### src/rtl/k005297_pkg.sv
// Shared defaults and mode encodings for the K005297 page shift register slice.
package k005297_pkg;

  localparam int unsigned DW_DEFAULT  = 12;
  localparam int unsigned NCH_DEFAULT = 4;

  typedef enum logic {
    BIT_LSBF = 1'b0,
    BIT_MSBF = 1'b1
  } bit_order_e;

  typedef enum logic {
    FILL_ZERO   = 1'b0,
    FILL_RECIRC = 1'b1
  } fill_mode_e;

  typedef enum logic {
    ST_IDLE  = 1'b0,
    ST_SHIFT = 1'b1
  } shift_state_e;

endpackage

### src/rtl/k005297_pgreg_file.sv
// NCH x DW page register file: synchronous write port, combinational read mux
// that always returns the contents from before this cycle's write.
module k005297_pgreg_file
  import k005297_pkg::*;
#(
  parameter int unsigned DW   = DW_DEFAULT,
  parameter int unsigned NCH  = NCH_DEFAULT,
  parameter int unsigned SELW = 2
) (
  input  logic            clk,
  input  logic            rst,
  input  logic            en,
  input  logic            we,
  input  logic [SELW-1:0] wsel,
  input  logic [DW-1:0]   wdata,
  input  logic [SELW-1:0] rsel,
  output logic [DW-1:0]   rdata,
  output logic [DW-1:0]   page0
);

  logic [DW-1:0] page_q [NCH];
  logic [DW-1:0] page_d [NCH];

  // Next contents: selected page replaced on a write strobe.
  always_comb begin
    page_d = page_q;
    if (we) page_d[wsel] = wdata;
  end

  // Page storage, cleared by reset, updated only on enabled cycles.
  always_ff @(posedge clk) begin
    if (rst) begin
      for (int unsigned i = 0; i < NCH; i++) page_q[i] <= '0;
    end else if (en) begin
      page_q <= page_d;
    end
  end

  // Reads come from the registered array, so a same-cycle write is not visible.
  always_comb begin
    rdata = page_q[rsel];
    page0 = page_q[0];
  end

endmodule

### src/rtl/k005297_pgsr_multi.sv
// Page register file plus serialising shift register with start/stop window,
// selectable bit order and fill, bit counter with auto-stop, deferred loads.
module k005297_pgsr_multi
  import k005297_pkg::*;
#(
  parameter int unsigned DW   = DW_DEFAULT,
  parameter int unsigned NCH  = NCH_DEFAULT,
  parameter int unsigned SELW = 2,
  parameter int unsigned CNTW = 5
) (
  input  logic            i_MCLK,
  input  logic            i_SYS_RST,
  input  logic            i_CLK2M_PCEN_n,
  input  logic            i_PGREG_LD,
  input  logic [SELW-1:0] i_PGREG_WSEL,
  input  logic [15:0]     i_DIN,
  input  logic [SELW-1:0] i_PGREG_RSEL,
  input  logic            i_PGREG_SR_LD_EN,
  input  logic            i_SHIFT_START,
  input  logic            i_SHIFT_STOP,
  input  logic            i_MODE_MSBF,
  input  logic            i_MODE_RECIRC,
  output logic [DW-1:0]   o_PGREG0_Q,
  output logic            o_PGREG_SR_SHIFT,
  output logic            o_PGREG_SR_BIT,
  output logic [CNTW-1:0] o_PGREG_SR_CNT,
  output logic            o_PGREG_SR_DONE,
  output logic            o_PGREG_LD_PEND
);

  localparam logic [CNTW-1:0] CNT_LAST = CNTW'(DW - 1);
  localparam logic [CNTW-1:0] CNT_FULL = CNTW'(DW);

  logic            en;
  shift_state_e    state_q, state_d;
  logic [DW-1:0]   sr_q, sr_d;
  logic [CNTW-1:0] cnt_q, cnt_d;
  logic            done_q, done_d;
  logic            pend_q, pend_d;
  logic [SELW-1:0] psel_q, psel_d;
  logic [SELW-1:0] rd_sel;
  logic [DW-1:0]   rd_data;
  logic            ser_bit;
  logic            fill_bit;
  bit_order_e      order;
  fill_mode_e      fmode;
  logic            unused_din;

  assign en         = ~i_CLK2M_PCEN_n;
  assign unused_din = ^i_DIN;

  k005297_pgreg_file #(
    .DW   (DW),
    .NCH  (NCH),
    .SELW (SELW)
  ) u_pgreg_file (
    .clk   (i_MCLK),
    .rst   (i_SYS_RST),
    .en    (en),
    .we    (i_PGREG_LD),
    .wsel  (i_PGREG_WSEL),
    .wdata (i_DIN[DW-1:0]),
    .rsel  (rd_sel),
    .rdata (rd_data),
    .page0 (o_PGREG0_Q)
  );

  // Serial tap and fill bit follow the live mode inputs; a fresh load request
  // takes the read port ahead of any captured deferred select.
  always_comb begin
    order    = bit_order_e'(i_MODE_MSBF);
    fmode    = fill_mode_e'(i_MODE_RECIRC);
    ser_bit  = (order == BIT_MSBF) ? sr_q[DW-1] : sr_q[0];
    fill_bit = (fmode == FILL_RECIRC) ? ser_bit : 1'b0;
    rd_sel   = i_PGREG_SR_LD_EN ? i_PGREG_RSEL : psel_q;
  end

  // Next-state: shift/count/auto-stop while in the window, load/start otherwise.
  always_comb begin
    state_d = state_q;
    sr_d    = sr_q;
    cnt_d   = cnt_q;
    done_d  = 1'b0;
    pend_d  = pend_q;
    psel_d  = psel_q;
    unique case (state_q)
      ST_SHIFT: begin
        sr_d = (order == BIT_MSBF) ? {sr_q[DW-2:0], fill_bit}
                                   : {fill_bit, sr_q[DW-1:1]};
        if (cnt_q != CNT_FULL) cnt_d = cnt_q + CNTW'(1);
        if (cnt_q == CNT_LAST) begin
          state_d = ST_IDLE;
          done_d  = 1'b1;
        end
        if (i_SHIFT_STOP) state_d = ST_IDLE;
        if (i_PGREG_SR_LD_EN) begin
          pend_d = 1'b1;
          psel_d = i_PGREG_RSEL;
        end
      end
      default: begin
        if (i_PGREG_SR_LD_EN || pend_q) begin
          sr_d   = rd_data;
          cnt_d  = '0;
          pend_d = 1'b0;
        end
        if (i_SHIFT_START && !i_SHIFT_STOP) begin
          state_d = ST_SHIFT;
          cnt_d   = '0;
        end
      end
    endcase
  end

  // State registers: reset on any edge, otherwise advance only when enabled.
  always_ff @(posedge i_MCLK) begin
    if (i_SYS_RST) begin
      state_q <= ST_IDLE;
      sr_q    <= '0;
      cnt_q   <= '0;
      done_q  <= 1'b0;
      pend_q  <= 1'b0;
      psel_q  <= '0;
    end else if (en) begin
      state_q <= state_d;
      sr_q    <= sr_d;
      cnt_q   <= cnt_d;
      done_q  <= done_d;
      pend_q  <= pend_d;
      psel_q  <= psel_d;
    end
  end

  // Output mapping.
  always_comb begin
    o_PGREG_SR_SHIFT = (state_q == ST_SHIFT);
    o_PGREG_SR_BIT   = ser_bit;
    o_PGREG_SR_CNT   = cnt_q;
    o_PGREG_SR_DONE  = done_q;
    o_PGREG_LD_PEND  = pend_q;
  end

endmodule

### config.mk
export PLATFORM = asap7
export DESIGN_NAME = k005297_pgsr_multi
export DESIGN_NICKNAME = d
export VERILOG_FILES = /design/src/rtl/k005297_pkg.sv /design/src/rtl/k005297_pgreg_file.sv /design/src/rtl/k005297_pgsr_multi.sv
export SDC_FILE = /design/constraint.sdc
export NUM_CORES = 1
export LEC_CHECK = 0
export BUFFER_PORTS_ARGS = -buffer_cell BUFx2_ASAP7_75t_R
export CORE_AREA = 1 1 13.8 14
export CORNER = TC
export CTS_BUF_LIST = BUFx4_ASAP7_75t_R
export CTS_CLUSTER_DIAMETER = 50
export DETAILED_ROUTE_END_ITERATION = 12
export DIE_AREA = 0 0 14.8 15
export SETUP_SLACK_MARGIN = 2.0
export SLEW_MARGIN = 10
export SYNTH_ARGS = -nofsm -noshare
export SYNTH_HDL_FRONTEND = slang
export SYNTH_HIERARCHICAL = 1
export SYNTH_MINIMUM_KEEP_SIZE = 0
export SYNTH_SLANG_ARGS = --single-unit
### constraint.sdc
# times in ps, capacitances in fF
create_clock -name i_MCLK -period 419 [get_ports i_MCLK]
set_input_delay 104.75 -clock i_MCLK [delete_from_list [all_inputs] [get_ports i_MCLK]]
set_output_delay 104.75 -clock i_MCLK [all_outputs]
set_load 3 [all_outputs]
==> results of run 1 <==
## how the worst max path moves through the flow
stage,startpoint,end,slack [ps],cells past startpoint
after CTS,o_PGREG_SR_SHIFT,o_PGREG_SR_SHIFT,61,2
final,o_PGREG_SR_SHIFT,o_PGREG_SR_SHIFT,63,2
after detailed placement,i_PGREG_SR_LD_EN,sr_q[8],57,9
after global routing,o_PGREG_SR_SHIFT,o_PGREG_SR_SHIFT,50,2
after floorplan,i_PGREG_SR_LD_EN,sr_q[10],69,9
after global placement,i_PGREG_SR_LD_EN,sr_q[5],60,9
## Yosys cell counts (all sizes together)
cell / count
AO21: 33
NAND3: 1
NAND2: 30
AO211: 1
OR5: 2
AOI21: 1
NOR2: 22
AO32: 1
OAI21: 2
INV: 76
AOI211: 2
OA211: 64
OR4: 25
AO221: 1
AO22: 10
OR2: 16
OA22: 10
AND4: 4
OA21: 17
DFFHQN: 70
OR3: 15
AND3: 6
BUF: 49
## power groups by stage
stage | logic [W] | clock network [W] | registers, W
after floorplan | 0.0000619 | 0 | 0.000219
after global placement | 0.0000697 | 0 | 0.000220
after detailed placement | 0.0000699 | 0 | 0.000220
after CTS | 0.0000702 | 0.000116 | 0.000211
after global routing | 0.0000736 | 0.000123 | 0.000212
final | 0.0000699 | 0.000115 | 0.000211
## per-stage QoR
stage	setup slack (ps)	power, W
3_3_place_gp	60.1	0.000289
4_1_cts	61.1	0.000398
6_report	63.4	0.000396
3_5_place_dp	57.0	0.000290
2_1_floorplan	69.1	0.000280
5_1_grt	50.3	0.000408
## state kept, by name, summed over array words and instances (netlist names)
signal,cells
u_pgreg_file/page_q,36
sr_q,12
u_pgreg_file/page0,12
o_PGREG_SR_CNT,5
psel_q,2
o_PGREG_LD_PEND,1
o_PGREG_SR_DONE,1
o_PGREG_SR_SHIFT,1
## cell usage in the layout (no fill, tap or decap)
cell	instances
INVx1	73
DFFHQNx1	70
OA211x2	64
BUFx2	45
AO21x1	31
NAND2x1	28
OR4x1	25
NOR2x1	21
OA21x2	17
OR2x2	15
OR3x1	15
OA22x2	10
AO22x2	10
BUFx4	9
AND3x1	6
INVx2	5
BUFx3	5
AND4x1	3
INVx3	3
AO21x2	2
NAND2x2	2
AOI211x1	2
OAI21x1	2
OR5x1	2
BUFx6f	2
INVx8	1
OR2x6	1
AO32x1	1
AO211x2	1
AO221x1	1
NOR2x2	1
AOI21x1	1
NAND3x2	1
AND4x2	1
## logic make-up after synthesis
family,after synthesis,synth area share [%]
AO/OA/AOI/OAI,142,29.0
AND/OR/NAND/NOR,121,20.6
buffers and inverters,125,14.0
flip-flops,70,36.5
## final cells by class
| class | count | area [µm²] | area share (%) |
|---|---|---|---|
| Timing Repair Buffer | 52 | 4.01 | 6.72 |
| Inverter | 76 | 3.47 | 5.81 |
| Tap cell | 94 | 2.74 | 4.59 |
| Sequential cell | 70 | 20.4 | 34.2 |
| Clock inverter | 6 | 0.379 | 0.635 |
| Multi-Input combinational cell | 263 | 27.8 | 46.5 |
| Clock buffer | 9 | 0.919 | 1.54 |
## per-layer routing
layer / vias up / GRT usage [%] / routed length (µm)
M2: 2112 / 14.1 / 466
M7: - / 0 / 0
M6: 0 / 0 / 0
M4: 44 / 1.94 / 68
M3: 155 / 12.6 / 551
M5: 0 / 2.56 / 43
M1: 1597 / - / -
==> results.txt, run 1 <==
CP max FO: 17
Delay-heaviest family, CP: flip-flops
Final #Nets: 501
TritonRoute pass-1 iters: 3
Full die area: 222 µm²
HP Start: i_SYS_RST
Worst Hold Class: in2reg
Die Wd: 14.8 µm
Fin Hold WS: 64.6 ps
Setup TNS: 0 ps
Wire per inst: 1.98 µm
Synth unique cells: 35
CP bufs+invs: 2
CTS Buffer Depth: 2
Ant diodes: 0
Final WL: 1130 µm
Hpwl dp: 761 µm
First-pass GRT wire length: 1780 µm
Mapped Nets: 487
CTS buffer count: 9
Post-route cell area: 59.7 µm²
Total grt overflow: 0
Post-CTS setup buffer count: 0
Root Driver: BUFx4
Fillers: 809
Largest net degree at the start of global routing: 48
Register area share after synthesis: 36.5%
Port bufs: 45
Die H: 15 µm
Worst-Margin Slew: 146 ps
Net Sw Frac: 28.8%
Starting density of the core: 34.6%
Fraction of layout cells with a size suffix above 1: 41.0%
Top post-synthesis cells by area: DFFHQNx1, OA211x2, INVx1, AO21x1, OR4x1
Util after Layout: 36.9%
Leak Pwr: 54.0 nW
Req. time, crit path: 314 ps
CP max stage cell: DFFHQNx1
# hold bufs at CTS: 0
IR drop worst, VDD: 1.47 mV
Gpl congestion: 0.512
Final setup fails: 0
Arrival time worst endpoint: 251 ps
Worst setup SP type: register
Core Region: 162 µm²
Max-Cap Viols: 0
Cell Chain, Critical Path: INVx1 -> BUFx2
# DRC: 0
Worst reg-to-reg path cell count: 3
Pwr dens: 6640 nW/µm²
Final std cells w/o fill: 570
Initial drt markers: 86
Yosys top cell area share: 36.5%
Clk slew on worst S/H paths: 22 ps
P_int: 0.000282 W
# clock sinks: 70
Max Fclk: 2810 MHz
Status: complete, no violations
Vias/cell: 6.86
Worst stage delay on the critical path: 115 ps
RSZ-0062 raised after global routing: false
GRT Resource Usage Total: 6.38%
Rows: 47
CTS tree: built
CP Class: reg2out
Final Cycle Share: 84.9%
Hold Path Stages: 2
Worst Clk Skew: 5.36 ps
Area Growth Syn to Fin: 6.64%
DR vias: 3,908
Post-Place Cell Area: 58.4 µm²
Reg2reg end: sr_q[11]
Top Ports: 50
Yosys warns: 33
Fin. max-slew vios: 0
ANT nets after route: 0
Worst flop-to-flop path startpoint: o_PGREG_SR_SHIFT
Slew headroom: 54.4%
Mapped Cells: 458
Switch Pwr: 0.000114 W
Yosys top cell by area: DFFHQNx1
Seq pwr share: 53.4%
Number of global-route vias before repair: 3,714
H-tree depth: 3
Cell Area, Synth: 56.0 µm²
Placed cells: 555
#FFs+latches synth: 70
Post-Syn Area per Cell: 0.122 µm²
Critical Path Sink Type: output port
Power share of the combinational group: 17.7%
Clock latency on the worst-skew pair: 65 ps
R2r setup slk: 135 ps
Tmin final: 356 ps
Clock share of power: 29.0%
Worst hold endpoint: o_PGREG_SR_CNT[0]
Final hold vios: 0
Post-CTS sizing: 0
(Power assumes the default switching activity.)
==> run 2, diff against run 1 <==
Clock period 419 ps to 290 ps, I/O delays scaled along.
==> run 2 against run 1 <==
Net effect:
- clock power grew 48%
- global-route usage grew 0.24 points
- final cell count grew 1.6%
- critical path type is now reg2reg
- critical endpoint is now sr_q[10]
- largest power group unchanged
==> results.txt, run 2 (synthesis results as in run 1) <==
Slew headroom: 68.2% (+14 points)
M3 Wirelength: 559 µm (+1.5%)
M4 Routed Length: 83 µm (+22%)
Fin. max-slew vios: 0 (unchanged)
Worst flop-to-flop path startpoint: psel_q[1]
Power share of the combinational group: 18.1% (+0.4 points)
Worst Hold Class: in2reg
Pwr dens: 9570 nW/µm² (+44%)
Clock share of power: 29.4% (+0.4 points)
Worst setup SP type: register
CTS tree: built
Gpl congestion: 0.514 (+0.53%)
Total grt overflow: 0 (unchanged)
Req. time, crit path: 349 ps (+34 ps)
Arrival time worst endpoint: 328 ps (+77 ps)
CTS buffer count: 9 (unchanged)
R2r setup slk: 21 ps (-114 ps)
Status: complete, no violations
Worst hold endpoint: o_PGREG_SR_CNT[0]
Cell Chain, Critical Path: NOR2x1 -> AO21x2 -> BUFx6f -> OA211x2 -> AO21x1 -> OA22x2 -> AO22x2
Clock latency on the worst-skew pair: 64 ps (about the same)
Port bufs: 45 (unchanged)
Reg2reg end: sr_q[10]
H-tree depth: 3 (unchanged)
Clk slew on worst S/H paths: 23 ps (about the same)
M2 wire length: 475 µm (+1.9%)
Max reg flops: 36 (unchanged)
Fraction of layout cells with a size suffix above 1: 42.3% (+1.3 points)
# DRC: 0 (unchanged)
IR drop worst, VDD: 1.80 mV (+23%)
GRT Resource Usage Total: 6.62% (+0.24 points)
First-pass GRT wire length: 1870 µm (+5.1%)
HP Start: i_SYS_RST
# clock sinks: 70 (unchanged)
TritonRoute pass-1 iters: 4 (+1)
Full die area: 222 µm² (unchanged)
Final setup fails: 0 (unchanged)
Biggest register: u_pgreg_file/page_q
Starting density of the core: 34.6% (unchanged)
# hold bufs at CTS: 0 (unchanged)
Total Power: 0.000580 W (+46%)
Pre-CTS setup slack: -15.1 ps (-72.0 ps)
Final Cycle Share: 92.8%
CTS Buffer Depth: 2 (unchanged)
Die H: 15 µm (unchanged)
Die Wd: 14.8 µm (unchanged)
Ant diodes: 0 (unchanged)
CP Class: reg2reg
Placed cells: 564 (+1.6%)
Leak Pwr: 55.4 nW (+2.6%)
Worst Clk Skew: 4.26 ps (-1.10 ps)
Worst stage delay on the critical path: 60 ps (-54 ps)
Critical Path Sink Type: register
Worst reg-to-reg path cell count: 7 (+4)
RSZ-0062 raised after global routing: false
Post-Place Cell Area: 59.3 µm² (+1.5%)
Vias/cell: 6.98 (+1.9%)
Tmin final: 269 ps
Commonest non-fill, non-tap cell in the layout: INVx1
Area Growth Syn to Fin: 8.28%
Initial drt markers: 124 (+44%)
CP max stage cell: DFFHQNx1
Net Sw Frac: 28.4% (-0.40 points)
Commonest cells after routing, fill and taps aside: INVx1, DFFHQNx1, OA211x2, BUFx2, AO21x1
Max Fclk: 3720 MHz
Hpwl dp: 792 µm (+4.0%)
Final #Nets: 510 (+1.8%)
Fin Hold WS: 33.4 ps (-31.2 ps)
Final std cells w/o fill: 579 (+1.6%)
Max-Cap Viols: 0 (unchanged)
Final WL: 1150 µm (+2.1%)
Hold Path Stages: 2 (unchanged)
Switch Pwr: 0.000165 W (+44%)
Final setup slack of the worst path: 21.0 ps (-42.4 ps)
Post-CTS sizing: 0 (unchanged)
Final hold vios: 0 (unchanged)
Largest net degree at the start of global routing: 48 (unchanged)
Rows: 47 (unchanged)
Seq pwr share: 52.5% (-0.9 points)
ANT nets after route: 0 (unchanged)
Root Driver: BUFx4
Top Ports: 50 (unchanged)
Core Region: 162 µm² (unchanged)
Post-CTS setup buffer count: 0 (unchanged)
Post-route cell area: 60.6 µm² (+1.5%)
DR vias: 4,044 (+3.5%)
Number of global-route vias before repair: 3,817 (+2.8%)
Wire per inst: 1.99 µm (+0.54%)
P_int: 0.000415 W (+47%)
CP max FO: 23 (+6)
Worst-Margin Slew: 102 ps (-44.1 ps)
==> run 2: changes by cell type in the layout (fill, tap and decap cells not counted) <==
cell	change
INVx3	-1
AO21x2	+1
BUFx6f	+1
AO21x1	-1
BUFx3	+8
BUFx4	+1
INVx4	+1
INVx2	-1
==> run 2: worst max-delay path by stage <==
| stage | startpoint | end | slack [ps] | depth (start not counted) |
|---|---|---|---|---|
| floorplan | i_PGREG_SR_LD_EN | sr_q[3] | 0.9 | 9 |
| global placement | i_PGREG_SR_LD_EN | sr_q[10] | -14 | 9 |
| detailed placement | i_PGREG_SR_LD_EN | sr_q[8] | -15 | 9 |
| CTS | psel_q[1] | sr_q[11] | 22 | 7 |
| global route | psel_q[0] | sr_q[11] | 15 | 7 |
| finish | psel_q[1] | sr_q[10] | 21 | 7 |
==> run 2: cell type report <==
cell class / count / area, µm²
Inverter: 76 / 3.47
Timing Repair Buffer: 61 / 4.86
Clock buffer: 10 / 1.02
Multi-Input combinational cell: 263 / 27.8
Tap cell: 94 / 2.74
Clock inverter: 5 / 0.335
Fill cell: 805 / 101
Sequential cell: 70 / 20.4
==> run 2: worst max-delay path: cells and delay by family (launching register included) <==
family	cells	cell delay, ps
AOI/OAI and AO/OA	5	150
buffers and inverters	1	31
DFF	1	60
and+or+nand+nor	1	15
==> run 2: stage by stage <==
step / util, % / setup TNS (ps)
6_report: 37.5 / 0
5_1_grt: 37.5 / 0
4_1_cts: 37.5 / 0
3_5_place_dp: 36.6 / -137
3_3_place_gp: 36.6 / -127
2_1_floorplan: - / 0
==> run 2: per-layer routing <==
| metal | share of wire, % | GRT usage [%] |
|---|---|---|
| M5 | 3.1 | 2.12 |
| M7 | 0 | 0 |
| M2 | 41 | 15.2 |
| M3 | 48 | 13.0 |
| M4 | 7.2 | 2.01 |
| M6 | 0 | 0 |
==> run 2: power groups by stage <==
stage                     clock, W  combinational [W]  sequential, W
final                     0.000170           0.000105       0.000304
after CTS                 0.000173           0.000106       0.000305
after global placement           0           0.000105       0.000316
after global routing      0.000181           0.000111       0.000305
after detailed placement         0           0.000105       0.000317
after floorplan                  0          0.0000908       0.000316
==> run 3, diff against run 2 <==
Settings changed: SYNTH_HIERARCHICAL 1 to default, SYNTH_MINIMUM_KEEP_SIZE 0 to default.
==> run 3 against run 2 <==
Net effect:
- combinational power barely moved
- clock power barely moved
- sequential power rose by 3%
- fmax fell by 3.3%
- clock skew fell by 0.50 ps
- via count fell by 3.4%
- critical path depth fell by 5
- synthesized cell count fell by 7.9%
- design area rose by 0.24%
- clock-buffer cell count fell by 1
- global-route usage barely moved
- critical endpoint is now o_PGREG_SR_SHIFT
- largest power group unchanged
- highest routed layer unchanged
==> results.txt, run 3 <==
Die Wd: 14.8 µm (unchanged)
Max-Cap Viols: 0 (unchanged)
Fin. max-slew vios: 0 (unchanged)
Largest net degree at the start of global routing: 49 (+2.1%)
Final WL: 1160 µm (+0.87%)
XOR/XNOR share of the synthesized area: 0% (unchanged)
Worst setup SP type: register
Worst-Margin Slew: 122 ps (+20.5 ps)
Area Growth Syn to Fin: 8.94%
Synth unique cells: 29 (-17%)
Critical Path Sink Type: output port
Total grt overflow: 0 (unchanged)
Critical path launch point: o_PGREG_SR_SHIFT
Fraction of registers with async set/reset: 0% (unchanged)
Yosys warns: 1 (-97%)
Post-CTS setup buffer count: 0 (unchanged)
Vias/cell: 7.21 (+3.2%)
Largest family of logic cells by synthesized area: compound AO/OA/AOI/OAI gates
Clk slew on worst S/H paths: 24 ps (+2 ps)
Hpwl dp: 803 µm (+1.4%)
Leak Pwr: 52.2 nW (-5.7%)
CP max stage cell: DFFHQNx1
GRT Resource Usage Total: 6.60% (-0.028 points)
Port bufs: 45 (unchanged)
Rows: 47 (unchanged)
Cell with the most instances after synthesis: NAND2x1
Post-Syn Area per Cell: 0.132 µm² (+8.1%)
Clock latency on the worst-skew pair: 64 ps (about the same)
# hold bufs at CTS: 0 (unchanged)
# DRC: 0 (unchanged)
R2r setup slk: 45 ps (+24 ps)
Util after Layout: 37.6% (+0.090 points)
Core Region: 162 µm² (unchanged)
Req. time, crit path: 218 ps (-131 ps)
M2 wire length: 500 µm (+5.3%)
#FFs+latches synth: 70 (unchanged)
Cell Area, Synth: 55.8 µm² (-0.36%)
Mapped Cells: 422 (-7.9%)
Mapped Nets: 451 (-7.4%)
Top Ports: 50 (unchanged)
Gpl congestion: 0.555 (+8.0%)
Commonest cells after routing, fill and taps aside: NAND2x1, DFFHQNx1, OA211x2, BUFx2, INVx1
Arrival time worst endpoint: 206 ps (-122 ps)
CP max FO: 12 (-48%)
Final Cycle Share: 95.9% (+3.1 points)
M4 Routed Length: 82 µm (-1.2%)
Ant diodes: 0 (unchanged)
Worst stage delay on the critical path: 75 ps (+14 ps)
Final #Nets: 473 (-7.3%)
Reg2reg end: sr_q[10]
Register area share after synthesis: 36.6% (+0.13 points)
Simple-gate share of the synthesized area: 20.9% (+0.31 points)
CP Class: reg2out
Max reg flops: 36 (unchanged)
Tmin final: 278 ps (+9.04 ps)
Starting density of the core: 34.5% (-0.13 points)
ANT nets after route: 0 (unchanged)
CTS tree: built
Die H: 15 µm (unchanged)
Status: complete, no violations
Post-synthesis compound-gate area fraction: 31.8% (+2.8 points)
# clock sinks: 70 (unchanged)
Worst Clk Skew: 3.76 ps (-0.499 ps)
Wire per inst: 2.15 µm (+7.8%)
Number of global-route vias before repair: 3,619 (-5.2%)
CTS Buffer Depth: 2 (unchanged)
Post-synth top flop: DFFHQNx1
Yosys top cell by area: DFFHQNx1
M3 Wirelength: 533 µm (-4.7%)
IR drop worst, VDD: 2.31 mV (+28%)
Biggest register: u_pgreg_file.page_q
Most frequent cells after synthesis: NAND2x1, DFFHQNx1, OA211x2, BUFx2, INVx1
Commonest non-fill, non-tap cell in the layout: NAND2x1
Critical path endpoint: o_PGREG_SR_SHIFT
Full die area: 222 µm² (unchanged)
Worst flop-to-flop path startpoint: psel_q[1]
Fraction of layout cells with a size suffix above 1: 38.2% (-4.1 points)
DR vias: 3,907 (-3.4%)
Yosys top cell area share: 36.6% (+0.13 points)
Initial drt markers: 136 (+9.7%)
Total Power: 0.000594 W (+2.4%)
RSZ-0062 raised after global routing: false
First-pass GRT wire length: 1850 µm (-1.0%)
H-tree depth: 3 (unchanged)
Root Driver: BUFx4
Final hold vios: 0 (unchanged)
Top post-synthesis cells by area: DFFHQNx1, NAND2x1, OA211x2, BUFx2, OA31x2
Cell Chain, Critical Path: INVx3 -> BUFx2
Max Fclk: 3600 MHz (-3.3%)
TritonRoute pass-1 iters: 4 (unchanged)
Post-synthesis adder-cell area fraction: 0% (unchanged)
Worst Hold Class: in2reg
CTS buffer count: 9 (unchanged)
Pwr dens: 9770 nW/µm² (+2.1%)
Final setup fails: 0 (unchanged)
Worst reg-to-reg path cell count: 4 (-3)
Slew headroom: 61.8% (-6.4 points)
[run 3: cell count changes after synthesis, moves of 11 or more]
cell	delta
OA211x2	-12
OAI21x1	+12
NOR2x1	-17
INVx1	-36
OR4x1	-15
NAND2x1	+43
OR2x2	-13
AO21x1	-23
AO33x2	+11
OA31x2	+12
[run 3: cell type report]
cell class | instances | area, µm²
sequential | 70 | 20.4
clock buffer | 9 | 0.919
clock inverter | 6 | 0.467
tap | 94 | 2.74
multi-input combinational | 262 | 29.4
fill | 781 | 101
timing repair buffer | 63 | 5.15
inverter | 38 | 1.69
[run 3: worst min path at each step]
stage | startpoint | end | slack (ps) | cells after the start
2_1_floorplan | o_PGREG_SR_DONE | o_PGREG_SR_DONE | 66 | 2
3_3_place_gp | o_PGREG_SR_DONE | o_PGREG_SR_DONE | 69 | 2
3_5_place_dp | o_PGREG_SR_DONE | o_PGREG_SR_DONE | 70 | 2
4_1_cts | i_DIN[6] | u_pgreg_file.page0[6] | 40 | 2
5_1_grt | i_DIN[6] | u_pgreg_file.page0[6] | 37 | 2
6_report | i_DIN[6] | u_pgreg_file.page_q[18] | 42 | 2
[run 3: report_power, final]
group | internal, W | total [W] | switching, W
combinational | 0.0000517 | 0.000108 | 0.0000562
clock | 0.0000641 | 0.000173 | 0.000109
sequential | 0.000301 | 0.000313 | 0.0000122
[run 3: metal layers]
layer  share of wire, %  vias up  track usage (%)
M2                   43     2141             16.0
M5                  4.0        0             2.84
M6                    0        0                0
M3                   46      192             12.0
M4                  7.0       42             1.49
M1                    -     1532                -
M7                    0        -                0
[run 3: repair_timing]
item	4_1_cts	5_1_grt
endpoints found under the setup margin	0	1
endpoints found under the hold margin	0	0
resized for setup	0	1
[run 3: kinds of logic (layout without fill, tap and decap cells)]
family	count (synthesis)	in the layout
DFF	70	70
and+or+nand+nor	129	129
buffers and inverters	90	116
AOI/OAI and AO/OA	133	133
[run 3: metrics by stage]
stage	instance area, µm²	std cells	setup TNS (ps)	hold WS [ps]	setup WS (ps)
4_1_cts	60.8	542	0	39.7	4.36
5_1_grt	60.8	542	0	37.3	2.47
3_5_place_dp	59.4	527	-21.3	69.6	-4.96
3_3_place_gp	59.4	527	0	69.0	0.416
6_report	60.8	542	0	42.5	11.9
2_1_floorplan	55.8	422	0	66.4	38.1
[run 3: critical path, delay by kind of cell, from the launching register on]
family                 cells  cell delay [ps]
buffers and inverters      2               65
flip-flops                 1               75
